[config.mk]
export PLATFORM = ihp-sg13g2
export DESIGN_NAME = vga_timing_gen_flat
export DESIGN_NICKNAME = d
export VERILOG_FILES = /design/src/rtl/vga_timing_gen_if.sv /design/src/rtl/vga_timing_gen.sv /design/src/flat_wrapper.sv
export SDC_FILE = /design/constraint.sdc
export NUM_CORES = 1
export LEC_CHECK = 0
export BUFFER_PORTS_ARGS = -buffer_cell sg13g2_buf_2
export CAP_MARGIN = 20
export CORE_ASPECT_RATIO = 2
export CORE_MARGIN = 20
export CORE_UTILIZATION = 45
export CTS_BUF_LIST = sg13g2_buf_4 sg13g2_buf_8
export CTS_CLUSTER_DIAMETER = 50
export CTS_CLUSTER_SIZE = 5
export DETAILED_ROUTE_END_ITERATION = 16
export PLACE_DENSITY_LB_ADDON = 0.2
export RECOVER_POWER = 100
export SETUP_SLACK_MARGIN = 0.2
export SYNTH_ARGS = -nofsm -noshare
export SYNTH_HDL_FRONTEND = slang
export SYNTH_SLANG_ARGS = --single-unit
[constraint.sdc]
create_clock -name clk -period 2.46 [get_ports clk]
set_input_delay 0.369 -clock clk [delete_from_list [all_inputs] [get_ports clk]]
set_output_delay 0.369 -clock clk [all_outputs]
set_load 0.02 [all_outputs]
[src/rtl/vga_timing_gen_if.sv]
// Pixel-timing bus between vga_timing_gen (master) and the draw pipeline (slave).
// Carries the stall/mode controls in and the counters plus strobes out.
interface vga_timing_gen_if #(
    parameter int unsigned CNT_W = 11
) ();
    logic             pix_en;
    logic             mode_sel;
    logic [CNT_W-1:0] hcount;
    logic [CNT_W-1:0] vcount;
    logic             hsync;
    logic             vsync;
    logic             hblnk;
    logic             vblnk;
    logic             frame_start;
    logic             active_mode;

    modport master (
        input  pix_en,
        input  mode_sel,
        output hcount,
        output vcount,
        output hsync,
        output vsync,
        output hblnk,
        output vblnk,
        output frame_start,
        output active_mode
    );

    modport slave (
        output pix_en,
        output mode_sel,
        input  hcount,
        input  vcount,
        input  hsync,
        input  vsync,
        input  hblnk,
        input  vblnk,
        input  frame_start,
        input  active_mode
    );
endinterface

[src/rtl/vga_timing_gen.sv]
// Two-mode VGA timing generator: counters, sync/blank strobes and frame-start pulse.
// Mode changes are latched only at the end-of-frame wrap.
module vga_timing_gen #(
    parameter int unsigned CNT_W        = 11,
    parameter bit          DEFAULT_MODE = 1'b0,
    parameter int unsigned M0_H_ACTIVE  = 1024,
    parameter int unsigned M0_H_TOTAL   = 1344,
    parameter int unsigned M0_HS_START  = 1048,
    parameter int unsigned M0_HS_END    = 1183,
    parameter int unsigned M0_V_ACTIVE  = 768,
    parameter int unsigned M0_V_TOTAL   = 806,
    parameter int unsigned M0_VS_START  = 771,
    parameter int unsigned M0_VS_END    = 776,
    parameter bit          M0_HS_POL    = 1'b0,
    parameter bit          M0_VS_POL    = 1'b0,
    parameter int unsigned M1_H_ACTIVE  = 800,
    parameter int unsigned M1_H_TOTAL   = 1056,
    parameter int unsigned M1_HS_START  = 840,
    parameter int unsigned M1_HS_END    = 967,
    parameter int unsigned M1_V_ACTIVE  = 600,
    parameter int unsigned M1_V_TOTAL   = 628,
    parameter int unsigned M1_VS_START  = 601,
    parameter int unsigned M1_VS_END    = 604,
    parameter bit          M1_HS_POL    = 1'b1,
    parameter bit          M1_VS_POL    = 1'b1
) (
    input logic              clk,
    input logic              rst,
    vga_timing_gen_if.master bus
);
    typedef logic [CNT_W-1:0] cnt_t;

    localparam int unsigned MaxTotal = (CNT_W >= 32) ? 32'hFFFF_FFFF : (32'd1 << CNT_W);

    if (M0_H_TOTAL > MaxTotal || M0_V_TOTAL > MaxTotal ||
        M1_H_TOTAL > MaxTotal || M1_V_TOTAL > MaxTotal) begin : g_bad_width
        $error("vga_timing_gen: a TOTAL does not fit in CNT_W bits");
    end
    if (!(M0_HS_START <= M0_HS_END && M0_HS_END < M0_H_TOTAL) ||
        !(M0_VS_START <= M0_VS_END && M0_VS_END < M0_V_TOTAL)) begin : g_bad_mode0
        $error("vga_timing_gen: mode 0 sync window out of range");
    end
    if (!(M1_HS_START <= M1_HS_END && M1_HS_END < M1_H_TOTAL) ||
        !(M1_VS_START <= M1_VS_END && M1_VS_END < M1_V_TOTAL)) begin : g_bad_mode1
        $error("vga_timing_gen: mode 1 sync window out of range");
    end

    // Per-mode timing tables, indexed by the mode bit.
    localparam cnt_t HLast   [2] = '{cnt_t'(M0_H_TOTAL - 1), cnt_t'(M1_H_TOTAL - 1)};
    localparam cnt_t VLast   [2] = '{cnt_t'(M0_V_TOTAL - 1), cnt_t'(M1_V_TOTAL - 1)};
    localparam cnt_t HAct    [2] = '{cnt_t'(M0_H_ACTIVE), cnt_t'(M1_H_ACTIVE)};
    localparam cnt_t VAct    [2] = '{cnt_t'(M0_V_ACTIVE), cnt_t'(M1_V_ACTIVE)};
    localparam cnt_t HsStart [2] = '{cnt_t'(M0_HS_START), cnt_t'(M1_HS_START)};
    localparam cnt_t HsEnd   [2] = '{cnt_t'(M0_HS_END), cnt_t'(M1_HS_END)};
    localparam cnt_t VsStart [2] = '{cnt_t'(M0_VS_START), cnt_t'(M1_VS_START)};
    localparam cnt_t VsEnd   [2] = '{cnt_t'(M0_VS_END), cnt_t'(M1_VS_END)};
    localparam logic [1:0] HsPol = {M1_HS_POL, M0_HS_POL};
    localparam logic [1:0] VsPol = {M1_VS_POL, M0_VS_POL};

    cnt_t hcount_q, hcount_d;
    cnt_t vcount_q, vcount_d;
    logic hsync_q, hsync_d;
    logic vsync_q, vsync_d;
    logic hblnk_q, hblnk_d;
    logic vblnk_q, vblnk_d;
    logic frame_start_q, frame_start_d;
    logic mode_q, mode_d;
    logic end_of_line, end_of_frame;

    always_comb begin
        hcount_d      = hcount_q;
        vcount_d      = vcount_q;
        hsync_d       = hsync_q;
        vsync_d       = vsync_q;
        hblnk_d       = hblnk_q;
        vblnk_d       = vblnk_q;
        mode_d        = mode_q;
        frame_start_d = 1'b0;
        end_of_line   = (hcount_q == HLast[mode_q]);
        end_of_frame  = end_of_line && (vcount_q == VLast[mode_q]);

        if (bus.pix_en) begin
            frame_start_d = end_of_frame;
            if (end_of_frame) begin
                mode_d   = bus.mode_sel;
                hcount_d = '0;
                vcount_d = '0;
            end else if (end_of_line) begin
                hcount_d = '0;
                vcount_d = vcount_q + cnt_t'(1);
            end else begin
                hcount_d = hcount_q + cnt_t'(1);
            end
            // Decode from the next count and next mode so strobes line up with the counters.
            hsync_d = (hcount_d >= HsStart[mode_d] && hcount_d <= HsEnd[mode_d]) ?
                      HsPol[mode_d] : ~HsPol[mode_d];
            vsync_d = (vcount_d >= VsStart[mode_d] && vcount_d <= VsEnd[mode_d]) ?
                      VsPol[mode_d] : ~VsPol[mode_d];
            hblnk_d = (hcount_d >= HAct[mode_d]);
            vblnk_d = (vcount_d >= VAct[mode_d]);
        end
    end

    always_ff @(posedge clk or posedge rst) begin
        if (rst) begin
            hcount_q      <= '0;
            vcount_q      <= '0;
            hsync_q       <= ~HsPol[DEFAULT_MODE];
            vsync_q       <= ~VsPol[DEFAULT_MODE];
            hblnk_q       <= 1'b0;
            vblnk_q       <= 1'b0;
            frame_start_q <= 1'b0;
            mode_q        <= DEFAULT_MODE;
        end else begin
            hcount_q      <= hcount_d;
            vcount_q      <= vcount_d;
            hsync_q       <= hsync_d;
            vsync_q       <= vsync_d;
            hblnk_q       <= hblnk_d;
            vblnk_q       <= vblnk_d;
            frame_start_q <= frame_start_d;
            mode_q        <= mode_d;
        end
    end

    assign bus.hcount      = hcount_q;
    assign bus.vcount      = vcount_q;
    assign bus.hsync       = hsync_q;
    assign bus.vsync       = vsync_q;
    assign bus.hblnk       = hblnk_q;
    assign bus.vblnk       = vblnk_q;
    assign bus.frame_start = frame_start_q;
    assign bus.active_mode = mode_q;
endmodule

[src/flat_wrapper.sv]
// flat-port wrapper written by rule: the top's interface ports become plain ports
module vga_timing_gen_flat 
#(
    parameter int unsigned CNT_W        = 11,
    parameter bit          DEFAULT_MODE = 1'b0,
    parameter int unsigned M0_H_ACTIVE  = 1024,
    parameter int unsigned M0_H_TOTAL   = 1344,
    parameter int unsigned M0_HS_START  = 1048,
    parameter int unsigned M0_HS_END    = 1183,
    parameter int unsigned M0_V_ACTIVE  = 768,
    parameter int unsigned M0_V_TOTAL   = 806,
    parameter int unsigned M0_VS_START  = 771,
    parameter int unsigned M0_VS_END    = 776,
    parameter bit          M0_HS_POL    = 1'b0,
    parameter bit          M0_VS_POL    = 1'b0,
    parameter int unsigned M1_H_ACTIVE  = 800,
    parameter int unsigned M1_H_TOTAL   = 1056,
    parameter int unsigned M1_HS_START  = 840,
    parameter int unsigned M1_HS_END    = 967,
    parameter int unsigned M1_V_ACTIVE  = 600,
    parameter int unsigned M1_V_TOTAL   = 628,
    parameter int unsigned M1_VS_START  = 601,
    parameter int unsigned M1_VS_END    = 604,
    parameter bit          M1_HS_POL    = 1'b1,
    parameter bit          M1_VS_POL    = 1'b1
)
  (clk, rst, bus_pix_en, bus_mode_sel, bus_hcount, bus_vcount, bus_hsync, bus_vsync, bus_hblnk, bus_vblnk, bus_frame_start, bus_active_mode);
  vga_timing_gen_if #(.CNT_W(CNT_W)) bus_i ();
  input logic clk;
  input logic rst;
  input wire logic [$bits(bus_i.pix_en)-1:0] bus_pix_en;
  input wire logic [$bits(bus_i.mode_sel)-1:0] bus_mode_sel;
  output wire logic [$bits(bus_i.hcount)-1:0] bus_hcount;
  output wire logic [$bits(bus_i.vcount)-1:0] bus_vcount;
  output wire logic [$bits(bus_i.hsync)-1:0] bus_hsync;
  output wire logic [$bits(bus_i.vsync)-1:0] bus_vsync;
  output wire logic [$bits(bus_i.hblnk)-1:0] bus_hblnk;
  output wire logic [$bits(bus_i.vblnk)-1:0] bus_vblnk;
  output wire logic [$bits(bus_i.frame_start)-1:0] bus_frame_start;
  output wire logic [$bits(bus_i.active_mode)-1:0] bus_active_mode;
  assign bus_i.pix_en = bus_pix_en;
  assign bus_i.mode_sel = bus_mode_sel;
  assign bus_hcount = bus_i.hcount;
  assign bus_vcount = bus_i.vcount;
  assign bus_hsync = bus_i.hsync;
  assign bus_vsync = bus_i.vsync;
  assign bus_hblnk = bus_i.hblnk;
  assign bus_vblnk = bus_i.vblnk;
  assign bus_frame_start = bus_i.frame_start;
  assign bus_active_mode = bus_i.active_mode;
  vga_timing_gen #(.CNT_W(CNT_W), .DEFAULT_MODE(DEFAULT_MODE), .M0_H_ACTIVE(M0_H_ACTIVE), .M0_H_TOTAL(M0_H_TOTAL), .M0_HS_START(M0_HS_START), .M0_HS_END(M0_HS_END), .M0_V_ACTIVE(M0_V_ACTIVE), .M0_V_TOTAL(M0_V_TOTAL), .M0_VS_START(M0_VS_START), .M0_VS_END(M0_VS_END), .M0_HS_POL(M0_HS_POL), .M0_VS_POL(M0_VS_POL), .M1_H_ACTIVE(M1_H_ACTIVE), .M1_H_TOTAL(M1_H_TOTAL), .M1_HS_START(M1_HS_START), .M1_HS_END(M1_HS_END), .M1_V_ACTIVE(M1_V_ACTIVE), .M1_V_TOTAL(M1_V_TOTAL), .M1_VS_START(M1_VS_START), .M1_VS_END(M1_VS_END), .M1_HS_POL(M1_HS_POL), .M1_VS_POL(M1_VS_POL)) u_core (.clk(clk), .rst(rst), .bus(bus_i));
endmodule
Word-level counts from Yosys, hierarchy flattened
Cells that the tools add are included.

Equality and inequality tests: 2. Reduce and logical (&&, ||, !) cells: 3. $lt $le $gt $ge: 9. Add/subtract/negate cells: 2. Muxes and demuxes: 37. Bitwise operators: 3.

Operators with widths (count): $mux W11 (25); $mux W9 (5); $ge A11 B11 Y1 (4); $add A11 B1 Y11 const B (2); $eq A11 B11 Y1 (2); $le A11 B11 Y1 (2); $mux W1 (7); $ge A2 B2 Y1 const B (2); $not A1 Y2 (2); $logic_and A1 B1 Y1 (3); $lt A1 B2 Y1 const B (1); $not A1 Y1 (1).

Output and inout port bits: 28. Register bits after elaboration: 28. Input bits: 4.

Depth between registers and ports, before layout
Gate-level depths: netlist of the first run.

Depth after elaboration: 15. Gate-level depth with buffers: 12. Mapped depth without buffers: 9.

Worst setup path before layout of the first run
No wires, ideal clock.

Kind: register to register. Start point: register u_core.vcount_q[3], in the netlist u_core.bus.vcount[3]. End point: register u_core.vsync_q, in the netlist u_core.bus.vsync. Data arrival time: 1.733 ns. Path slack: 0.608 ns. Buffers on the path: 1. Cell stages (with the launch flop): 11. Required time: 2.342 ns. Period minus slack after synthesis: 1.852 ns. Path through: dfrbpq_1 buf_16 and4_2 nand3_1 nor4_2 mux2_1 a21oi_2 nand4_1 nor4_2 xor2_1 mux2_1.

Longest elaborated chain between the ends: 11. Elaborated cells on any way between the ends: 22. Classes of those cells: 1 x add/sub; 2 x order compare; 1 x eq/ne; 14 x mux; 2 x bitwise; 2 x reduce/logical.

RTL lines: start, declared (RTL line vga_timing_gen.sv:61) `cnt_t vcount_q, vcount_d;`; start signal, assigned (RTL line vga_timing_gen.sv:116) `vcount_q <= vcount_d;`; branches (longest 10 deep; another with $add A11 B1 Y11); $mux W1 * (RTL line vga_timing_gen.sv:97) `vsync_d = (vcount_d >= VsStart[mode_d] && vcount_d <= VsEnd[mode_d]) ?`; end signal, assigned (RTL line vga_timing_gen.sv:109) `vsync_q <= ~VsPol[DEFAULT_MODE];`; end signal, assigned (RTL line vga_timing_gen.sv:118) `vsync_q <= vsync_d;`; end, declared (RTL line vga_timing_gen.sv:63) `logic vsync_q, vsync_d;`.

Every way passes the cells marked *. The select of a mux whose other input is x is not followed. A chain may end at the register's enable or synchronous reset.

Worst setup path after layout of the first run
Start point: register u_core.hcount_q[0], in the netlist u_core.bus.hcount[0]. End point: register u_core.vsync_q, in the netlist u_core.bus.vsync.

Longest elaborated chain between the ends: 11. Elaborated cells on any way between the ends: 21. Classes of those cells: 2 x order compare; 1 x eq/ne; 14 x mux; 2 x bitwise; 2 x reduce/logical.

RTL lines: start, declared (RTL line vga_timing_gen.sv:60) `cnt_t hcount_q, hcount_d;`; start signal, assigned (RTL line vga_timing_gen.sv:115) `hcount_q <= hcount_d;`; $eq A11 B11 Y1 * (RTL line vga_timing_gen.sv:79) `end_of_line = (hcount_q == HLast[mode_q]);`; $logic_and A1 B1 Y1 (RTL line vga_timing_gen.sv:80) `end_of_frame = end_of_line && (vcount_q == VLast[mode_q]);`; $mux W1 (RTL line vga_timing_gen.sv:84) `if (end_of_frame) begin`; $mux W1 (RTL line vga_timing_gen.sv:82) `if (bus.pix_en) begin`; $not A1 Y2 (not written as such) (RTL line vga_timing_gen.sv:97); $mux W9 (not written as such) (RTL line vga_timing_gen.sv:97); $mux W11 (not written as such) (2 in series) (RTL line vga_timing_gen.sv:97); $ge A11 B11 Y1 / $le A11 B11 Y1 (equally long branches) (RTL line vga_timing_gen.sv:97); $logic_and A1 B1 Y1 (RTL line vga_timing_gen.sv:97); $mux W1 * (RTL line vga_timing_gen.sv:97).

Every way passes the cells marked *; elsewhere a longest branch is shown, timed or not. The select of a mux whose other input is x is not followed.

==> impl_metrics.py, run 1 <==
metrics = {
    "critical_path": {
        "critPathSlowestCell": "sg13g2_dfrbpq_1",
        "critPathRequiredTime_ns": 2.54,
        "critical_path.endpoint_type": "flop",
        "timing.critical_path.from_type": "flop",
        "critPathBufInv": 1,
        "critical_path.max_stage_delay_ns": 0.24,
        "timing_worst_setup_path_type": "flop to flop",
        "worst_ep_arrival_time_ns": 2.11,
        "crit_path_cell_trace": "and3_1 -> nand4_1 -> buf_2 -> nor4_2 -> mux2_1 -> a21oi_2 -> nand4_1 -> nor4_2 -> xor2_1 -> mux2_1",
        "worst-path-max-fanout": 6,
        "critPathTopFamily": "simple AND/OR/NAND/NOR gates",
    },
    "detailed_routing": {
        "dr_wl_metal4_um": 483,
        "drt_iter0_drc": 155,
        "postRouteAntennaNets": 0,
        "route.detailed.wl_per_inst_um": 26.5,
        "total_routed_length_mm": 8.29,
        "routed-via-count": 2027,
        "detail_route.drc_violations": 0,
        "metal3WireLength_mm": 2.77,
        "metal2Wirelength_mm": 5.03,
        "drt_pre_antenna_iters": 4,
        "route.detailed.vias_per_inst": 6.48,
    },
    "cts": {
        "cts_root_buf": "sg13g2_buf_4",
        "tritoncts.num_buffers": 5,
        "cts_resized": 0,
        "maximum_number_of_buffers_from_clock_root_to_sink": 2,
        "cts_tree": "built",
        "numClockSinks": 28,
        "htree_num_levels": 2,
        "insertion_delay_ns": 0.20,
        "clock_transition_at_the_register_clock_pins_on_the_worst_setup_and_hold_paths_after_cts_ns": 0.05,
    },
    "sta": {
        "report.final.hold_viol_count": 0,
        "drv_fanout": 0,
        "final.period_utilization_pct": 82.4,
        "hold_ws_ns": 0.306,
        "clock.fmax_ghz": 0.494,
        "max_slew_margin_pct": 83.2,
        "totalNegativeSetupSlack_ns": 0,
        "report.final.slew_viol_count": 0,
        "final-setup-viol-count": 0,
        "grt_setup_unrepaired": "false",
        "min_cycle_time_layout_ns": 2.03,
        "timing.clock.skew_ns": 0.00391,
        "max_slew.worst_pin.slew_ns": 0.420,
    },
    "floorplanning": {
        "die_w_um": 106,
        "boundaryPins": 32,
        "initial_utilization_pct": 47.5,
        "design.die.area_um2": 18100,
        "tap-cell-count": 0,
        "placementRows": 33,
        "core_um2": 8140,
        "fp.dieH_um": 171,
    },
    "final_layout": {
        "fin_nets": 319,
        "filler_cell_count": 534,
        "area_delta_synth_final_pct": 6.05,
        "post_route_cells_drive_above_1_share_pct": 5.43,
        "antenna_cells_inserted": 0,
        "postLayoutCoreUtil_pct": 50.4,
        "layout.cells.most_common": "sg13g2_buf_1",
        "layout.cells.most_common_list": "sg13g2_buf_1 (55), sg13g2_o21ai_1 (31), sg13g2_nand2_1 (28), sg13g2_dfrbpq_1 (28), sg13g2_nor2_1 (20)",
    },
    "global_routing": {
        "initial_antenna_violation_count": 0,
        "gr-total-overflow": 0,
        "grt_pass1_vias": 1920,
        "grt_most_used_layer": "Metal2",
        "use_metal4_pct": 0.599,
        "first_pass_grt_wire_length_mm": 12.7,
        "grt_use_metal2_pct": 20.3,
        "maximum_number_of_pins_on_one_net_before_global_route_repair": 9,
        "track_usage_pct": 6.59,
        "metal3_usage_pct": 7.25,
    },
    "synthesis": {
        "synth_seq_area_share_pct": 35.4,
        "post_synth.cell_area_avg_um2": 14.4,
        "post_synth_instance_area_um2": 3870,
        "syn_inst": 268,
        "mappedNetlistNets": 272,
        "synth-seq-cells": 28,
        "yosysWarningCount": 1,
        "yosysUniqueCellTypes": 38,
    },
    "run": {
        "drv.max_cap_violation_count": 0,
    },
    "place": {
        "half_perimeter_wire_length_after_placement_mm": 6.62,
        "io_buffer_count": 31,
        "gpl.final_weighted_congestion": 0.481,
    },
    "pwr": {
        "cellPowerDensity_nw_per_um2": 302,
        "irDropWorstVdd_v": 0.00322,
        "post-layout-total-power_mw": 1.24,
        "power.leakage_nw": 258,
    },
    "status": {
        "status": "completed",
    },
    "min_path": {
        "worstHoldPathType": "flop to flop",
    },
}
through the flow:
step | std cells | worst slack (ns) | cell area, µm²
after detailed placement | 305 | 0.336 | 4080
after global routing | 313 | 0.283 | 4110
after global placement | 305 | 0.409 | 4080
final | 313 | 0.434 | 4110
after CTS | 310 | 0.321 | 4150
after floorplan | 268 | 0.608 | 3870
kinds of logic (layout without fill, tap and decap cells):
group                  count (synthesis)  in the layout  share of synthesized area (%)
AND/OR/NAND/NOR                      119            119                           29.0
flip-flops                            28             28                           35.4
buffers and inverters                 30             75                           8.25
multiplexers                           8              8                           3.75
XOR/XNOR                              18             18                           6.75
AO/OA/AOI/OAI                         65             65                           16.8
synthesized netlist by cell type (all sizes together):
| library cell | instances | share of area (%) |
|---|---|---|
| or2 | 3 | 0.70 |
| and3 | 4 | 1.3 |
| nand4 | 4 | 1.1 |
| nor4 | 7 | 2.5 |
| or4 | 3 | 1.1 |
| nand2 | 28 | 5.3 |
| dfrbpq | 28 | 35 |
| a21oi | 20 | 5.0 |
| inv | 12 | 1.7 |
| o21ai | 31 | 7.3 |
| and2 | 5 | 1.2 |
| and4 | 2 | 0.80 |
| buf | 18 | 6.6 |
| a21o | 4 | 1.3 |
| xor2 | 8 | 3.0 |
| nor3 | 9 | 2.5 |
| nor2b | 5 | 1.2 |
| nor2 | 22 | 4.3 |
| mux2 | 8 | 3.7 |
| nand2b | 8 | 1.9 |
| xnor2 | 10 | 3.7 |
| a221oi | 5 | 1.9 |
| or3 | 3 | 1.0 |
| nand3 | 13 | 3.0 |
| a22oi | 5 | 1.4 |
| nand3b | 3 | 0.98 |
sequential cells by signal, summed over array words and instances (netlist names):
name	flops
u_core.bus.hblnk	1
u_core.bus.vcount	11
u_core.bus.frame_start	1
u_core.bus.hsync	1
u_core.bus.vsync	1
u_core.bus.active_mode	1
u_core.bus.hcount	11
u_core.bus.vblnk	1
worst reg2reg max path, stage by stage, from the launching register on:
cell and delay, ns:
sg13g2_dfrbpq_1 0.24, sg13g2_and3_1 0.19, sg13g2_nand4_1 0.20, sg13g2_buf_2 0.14, sg13g2_nor4_2 0.23, sg13g2_mux2_1 0.22, sg13g2_a21oi_2 0.09, sg13g2_nand4_1 0.17
sg13g2_nor4_2 0.20, sg13g2_xor2_1 0.13, sg13g2_mux2_1 0.10
routing by layer:
layer   vias up  part of all wire, %
Metal1     1047                    -
Metal2      916                   61
Metal3       64                   33
Metal4        0                  5.8
Metal5        -                    0
power by group:
group	switching, mW	internal [mW]
logic	0.187	0.112
registers	0.0595	0.706
clock network	0.101	0.0755
total	0.347	0.894
path summary, 6_finish.rpt:
path | from | to | slack, ns | cells past startpoint
max | u_core.bus.hcount[0]$_DFFE_PP0P_ | u_core.bus.vsync$_DFFE_PP1P_ | 0.43 | 10
min | u_core.bus.hblnk$_DFFE_PP0P_ | u_core.bus.hblnk$_DFFE_PP0P_ | 0.31 | 2
max reg2reg | u_core.bus.hcount[0]$_DFFE_PP0P_ | u_core.bus.vsync$_DFFE_PP1P_ | 0.43 | 10
min reg2reg | u_core.bus.hblnk$_DFFE_PP0P_ | u_core.bus.hblnk$_DFFE_PP0P_ | 0.31 | 2
max in group asynchronous | rst | u_core.bus.vsync$_DFFE_PP1P_ | 1.36 | 4
min in group asynchronous | rst | u_core.bus.hcount[6]$_DFFE_PP0P_ | 0.51 | 2
final cells by class:
cell class,instances,area (µm²),share of cell area (%)
Sequential cell,28,1370,33.4
Timing Repair Buffer,58,426,10.4
Multi-Input combinational cell,210,2170,52.9
Inverter,12,65.3,1.59
Clock buffer,5,72.6,1.77
timing repair:
action	CTS	global route
setup endpoints to repair	0	2
hold buffers	0	0
setup buffers	0	3
(Power assumes the default switching activity.)
==> run 2, diff against run 1 <==
==> constraint.sdc (replaced) <==
create_clock -name clk -period 2 [get_ports clk]
set_input_delay 0.3 -clock clk [delete_from_list [all_inputs] [get_ports clk]]
set_output_delay 0.3 -clock clk [all_outputs]
set_load 0.02 [all_outputs]
==> impl_metrics.py, run 2 (synthesis results as in run 1) <==
metrics = {
    "detailed_routing": {
        "route.detailed.vias_per_inst": 6.41,
        "route.detailed.wl_per_inst_um": 24.8,
        "routed-via-count": 2199,
        "postRouteAntennaNets": 0,
        "detail_route.drc_violations": 0,
        "total_routed_length_mm": 8.51,
        "drt_pre_antenna_iters": 4,
        "drt_iter0_drc": 174,
    },
    "global_routing": {
        "first_pass_grt_wire_length_mm": 12.9,
        "gr-total-overflow": 0,
        "initial_antenna_violation_count": 0,
        "maximum_number_of_pins_on_one_net_before_global_route_repair": 9,
        "track_usage_pct": 6.70,
        "grt_pass1_vias": 1915,
    },
    "critical_path": {
        "r2r-start": "u_core.bus.vcount[1]$_DFFE_PP0P_",
        "critPathRequiredTime_ns": 2.09,
        "timing.critical_path.from_type": "flop",
        "critical_path.max_stage_delay_ns": 0.23,
        "critPathBufInv": 2,
        "crit_path_cell_trace": "buf_1 -> nand2b_1 -> or4_1 -> a21oi_2 -> buf_1 -> o21ai_1 -> a22oi_1 -> a21oi_1 -> nor4_2 -> xor2_1 -> mux2_1",
        "critical_path.reg2reg.endpoint": "u_core.bus.vsync$_DFFE_PP1P_",
        "timing_worst_setup_path_type": "flop to flop",
        "worst-path-max-fanout": 7,
        "timing.reg2reg.setup_slack_ns": 0.21,
        "number_of_cells_traversed_by_the_worst_register_to_register_path": 11,
        "critical_path_cell_count": 11,
        "timing.critical_path.mode_cell": "sg13g2_buf_1",
        "critPathSlowestCell": "sg13g2_or4_1",
        "critPathTopFamily": "simple AND/OR/NAND/NOR gates",
        "critical_path.endpoint_type": "flop",
        "worst_ep_arrival_time_ns": 1.88,
    },
    "cts": {
        "htree_num_levels": 2,
        "clock_transition_at_the_register_clock_pins_on_the_worst_setup_and_hold_paths_after_cts_ns": 0.06,
        "cts_tree": "built",
        "insertion_delay_ns": 0.20,
        "numClockSinks": 28,
        "cts_hold_repair.buffers": 0,
        "maximum_number_of_buffers_from_clock_root_to_sink": 2,
        "cts_root_buf": "sg13g2_buf_4",
        "tritoncts.num_buffers": 5,
    },
    "min_path": {
        "worst_hold_path.num_cells": 2,
        "hold_path_startpoint": "u_core.bus.hblnk$_DFFE_PP0P_",
        "worstHoldPathType": "flop to flop",
        "hold_end": "u_core.bus.hblnk$_DFFE_PP0P_",
    },
    "sta": {
        "grt_setup_unrepaired": "true",
        "final.period_utilization_pct": 89.4,
        "drv_fanout": 0,
        "final-setup-viol-count": 0,
        "report.final.hold_viol_count": 0,
        "min_cycle_time_layout_ns": 1.79,
        "report.final.slew_viol_count": 0,
        "hold_ws_ns": 0.305,
        "clock.fmax_ghz": 0.559,
        "totalNegativeSetupSlack_ns": 0,
        "timing.clock.skew_ns": 0.00642,
        "max_slew_margin_pct": 87.6,
        "max_slew.worst_pin.slew_ns": 0.310,
    },
    "place": {
        "half_perimeter_wire_length_after_placement_mm": 6.69,
        "place.detailed.instances": 318,
        "gpl.final_weighted_congestion": 0.478,
        "io_buffer_count": 31,
    },
    "pwr": {
        "post-layout-total-power_mw": 1.58,
        "cellPowerDensity_nw_per_um2": 359,
        "power.leakage_nw": 243,
        "irDropWorstVdd_v": 0.00425,
    },
    "final_layout": {
        "filler_cell_count": 515,
        "multi_input_comb_area_um2": 2200,
        "finalNonFillerCells": 343,
        "postLayoutCoreUtil_pct": 54.1,
        "fin_nets": 346,
        "antenna_cells_inserted": 0,
        "layout.cells.most_common_list": "sg13g2_buf_1 (74), sg13g2_o21ai_1 (31), sg13g2_nand2_1 (27)",
        "area.sequential_um2": 1380,
        "post_route_cells_drive_above_1_share_pct": 11.4,
        "area_delta_synth_final_pct": 13.7,
        "layout.cells.most_common": "sg13g2_buf_1",
    },
    "floorplanning": {
        "tap-cell-count": 0,
        "fp.dieH_um": 171,
        "boundaryPins": 32,
        "placementRows": 33,
        "core_um2": 8140,
        "die_w_um": 106,
        "initial_utilization_pct": 47.5,
        "design.die.area_um2": 18100,
    },
    "status": {
        "status": "completed",
    },
    "run": {
        "drv.max_cap_violation_count": 0,
    },
}
run 2: cell count changes in the layout (fill, tap and decap cells not counted), sizes merged:
cell	previous run	this run
buf	63	90
inv	12	15
run 2: power by group:
group          internal [mW]  switching [mW]  total, mW
Combinational          0.161           0.267      0.427
Clock                 0.0975           0.131      0.229
Sequential             0.874          0.0510      0.925
run 2: what timing repair did:
item                                    4_1_cts  5_1_grt
endpoints found under the setup margin        3        4
resized for setup                             7        5
pin swaps                                    11        6
gates cloned                                  0        0
endpoints found under the hold margin         0        0
setup buffers                                 6       11
run 2: layout make-up:
class | count | share of cell area (%)
timing repair buffer | 85 | 15.0
clock inverter | 3 | 0.371
inverter | 12 | 1.48
sequential | 28 | 31.4
clock buffer | 5 | 1.65
multi-input combinational | 210 | 50.1
run 2: worst max-delay path by stage:
stage | start | end | slack (ns)
floorplan | u_core.bus.hcount[1]$_DFFE_PP0P_ | u_core.bus.vsync$_DFFE_PP1P_ | 0.20
global placement | u_core.bus.hcount[1]$_DFFE_PP0P_ | u_core.bus.vsync$_DFFE_PP1P_ | 0.12
detailed placement | u_core.bus.hcount[2]$_DFFE_PP0P_ | u_core.bus.vsync$_DFFE_PP1P_ | 0.10
CTS | u_core.bus.vcount[4]$_DFFE_PP0P_ | u_core.bus.vsync$_DFFE_PP1P_ | 0.20
global route | u_core.bus.hcount[8]$_DFFE_PP0P_ | u_core.bus.vsync$_DFFE_PP1P_ | 0.03
finish | u_core.bus.vcount[1]$_DFFE_PP0P_ | u_core.bus.vsync$_DFFE_PP1P_ | 0.21
run 2: worst reg2reg max path, delay by kind of cell (launching register included):
kind                      cells  stage delay [ns]
and+or+nand+nor               3             0.51
AOI/OAI and AO/OA             4             0.39
buffers and inverters         2             0.33
DFF                           1             0.20
xor gates and xnor gates      1             0.14
muxes                         1             0.10
run 2: through the flow:
step | setup slack (ns) | cell area [µm²]
2_1_floorplan | 0.205 | 3880
3_5_place_dp | 0.101 | 4180
5_1_grt | 0.0269 | 4400
4_1_cts | 0.196 | 4340
3_3_place_gp | 0.119 | 4180
6_report | 0.212 | 4400
run 2: layer usage:
layer	GRT usage [%]	wire, µm	vias up
Metal5	0	0	-
Metal3	7.38	2820	83
Metal4	0.245	594	0
Metal1	-	-	1112
Metal2	21.0	5090	1004
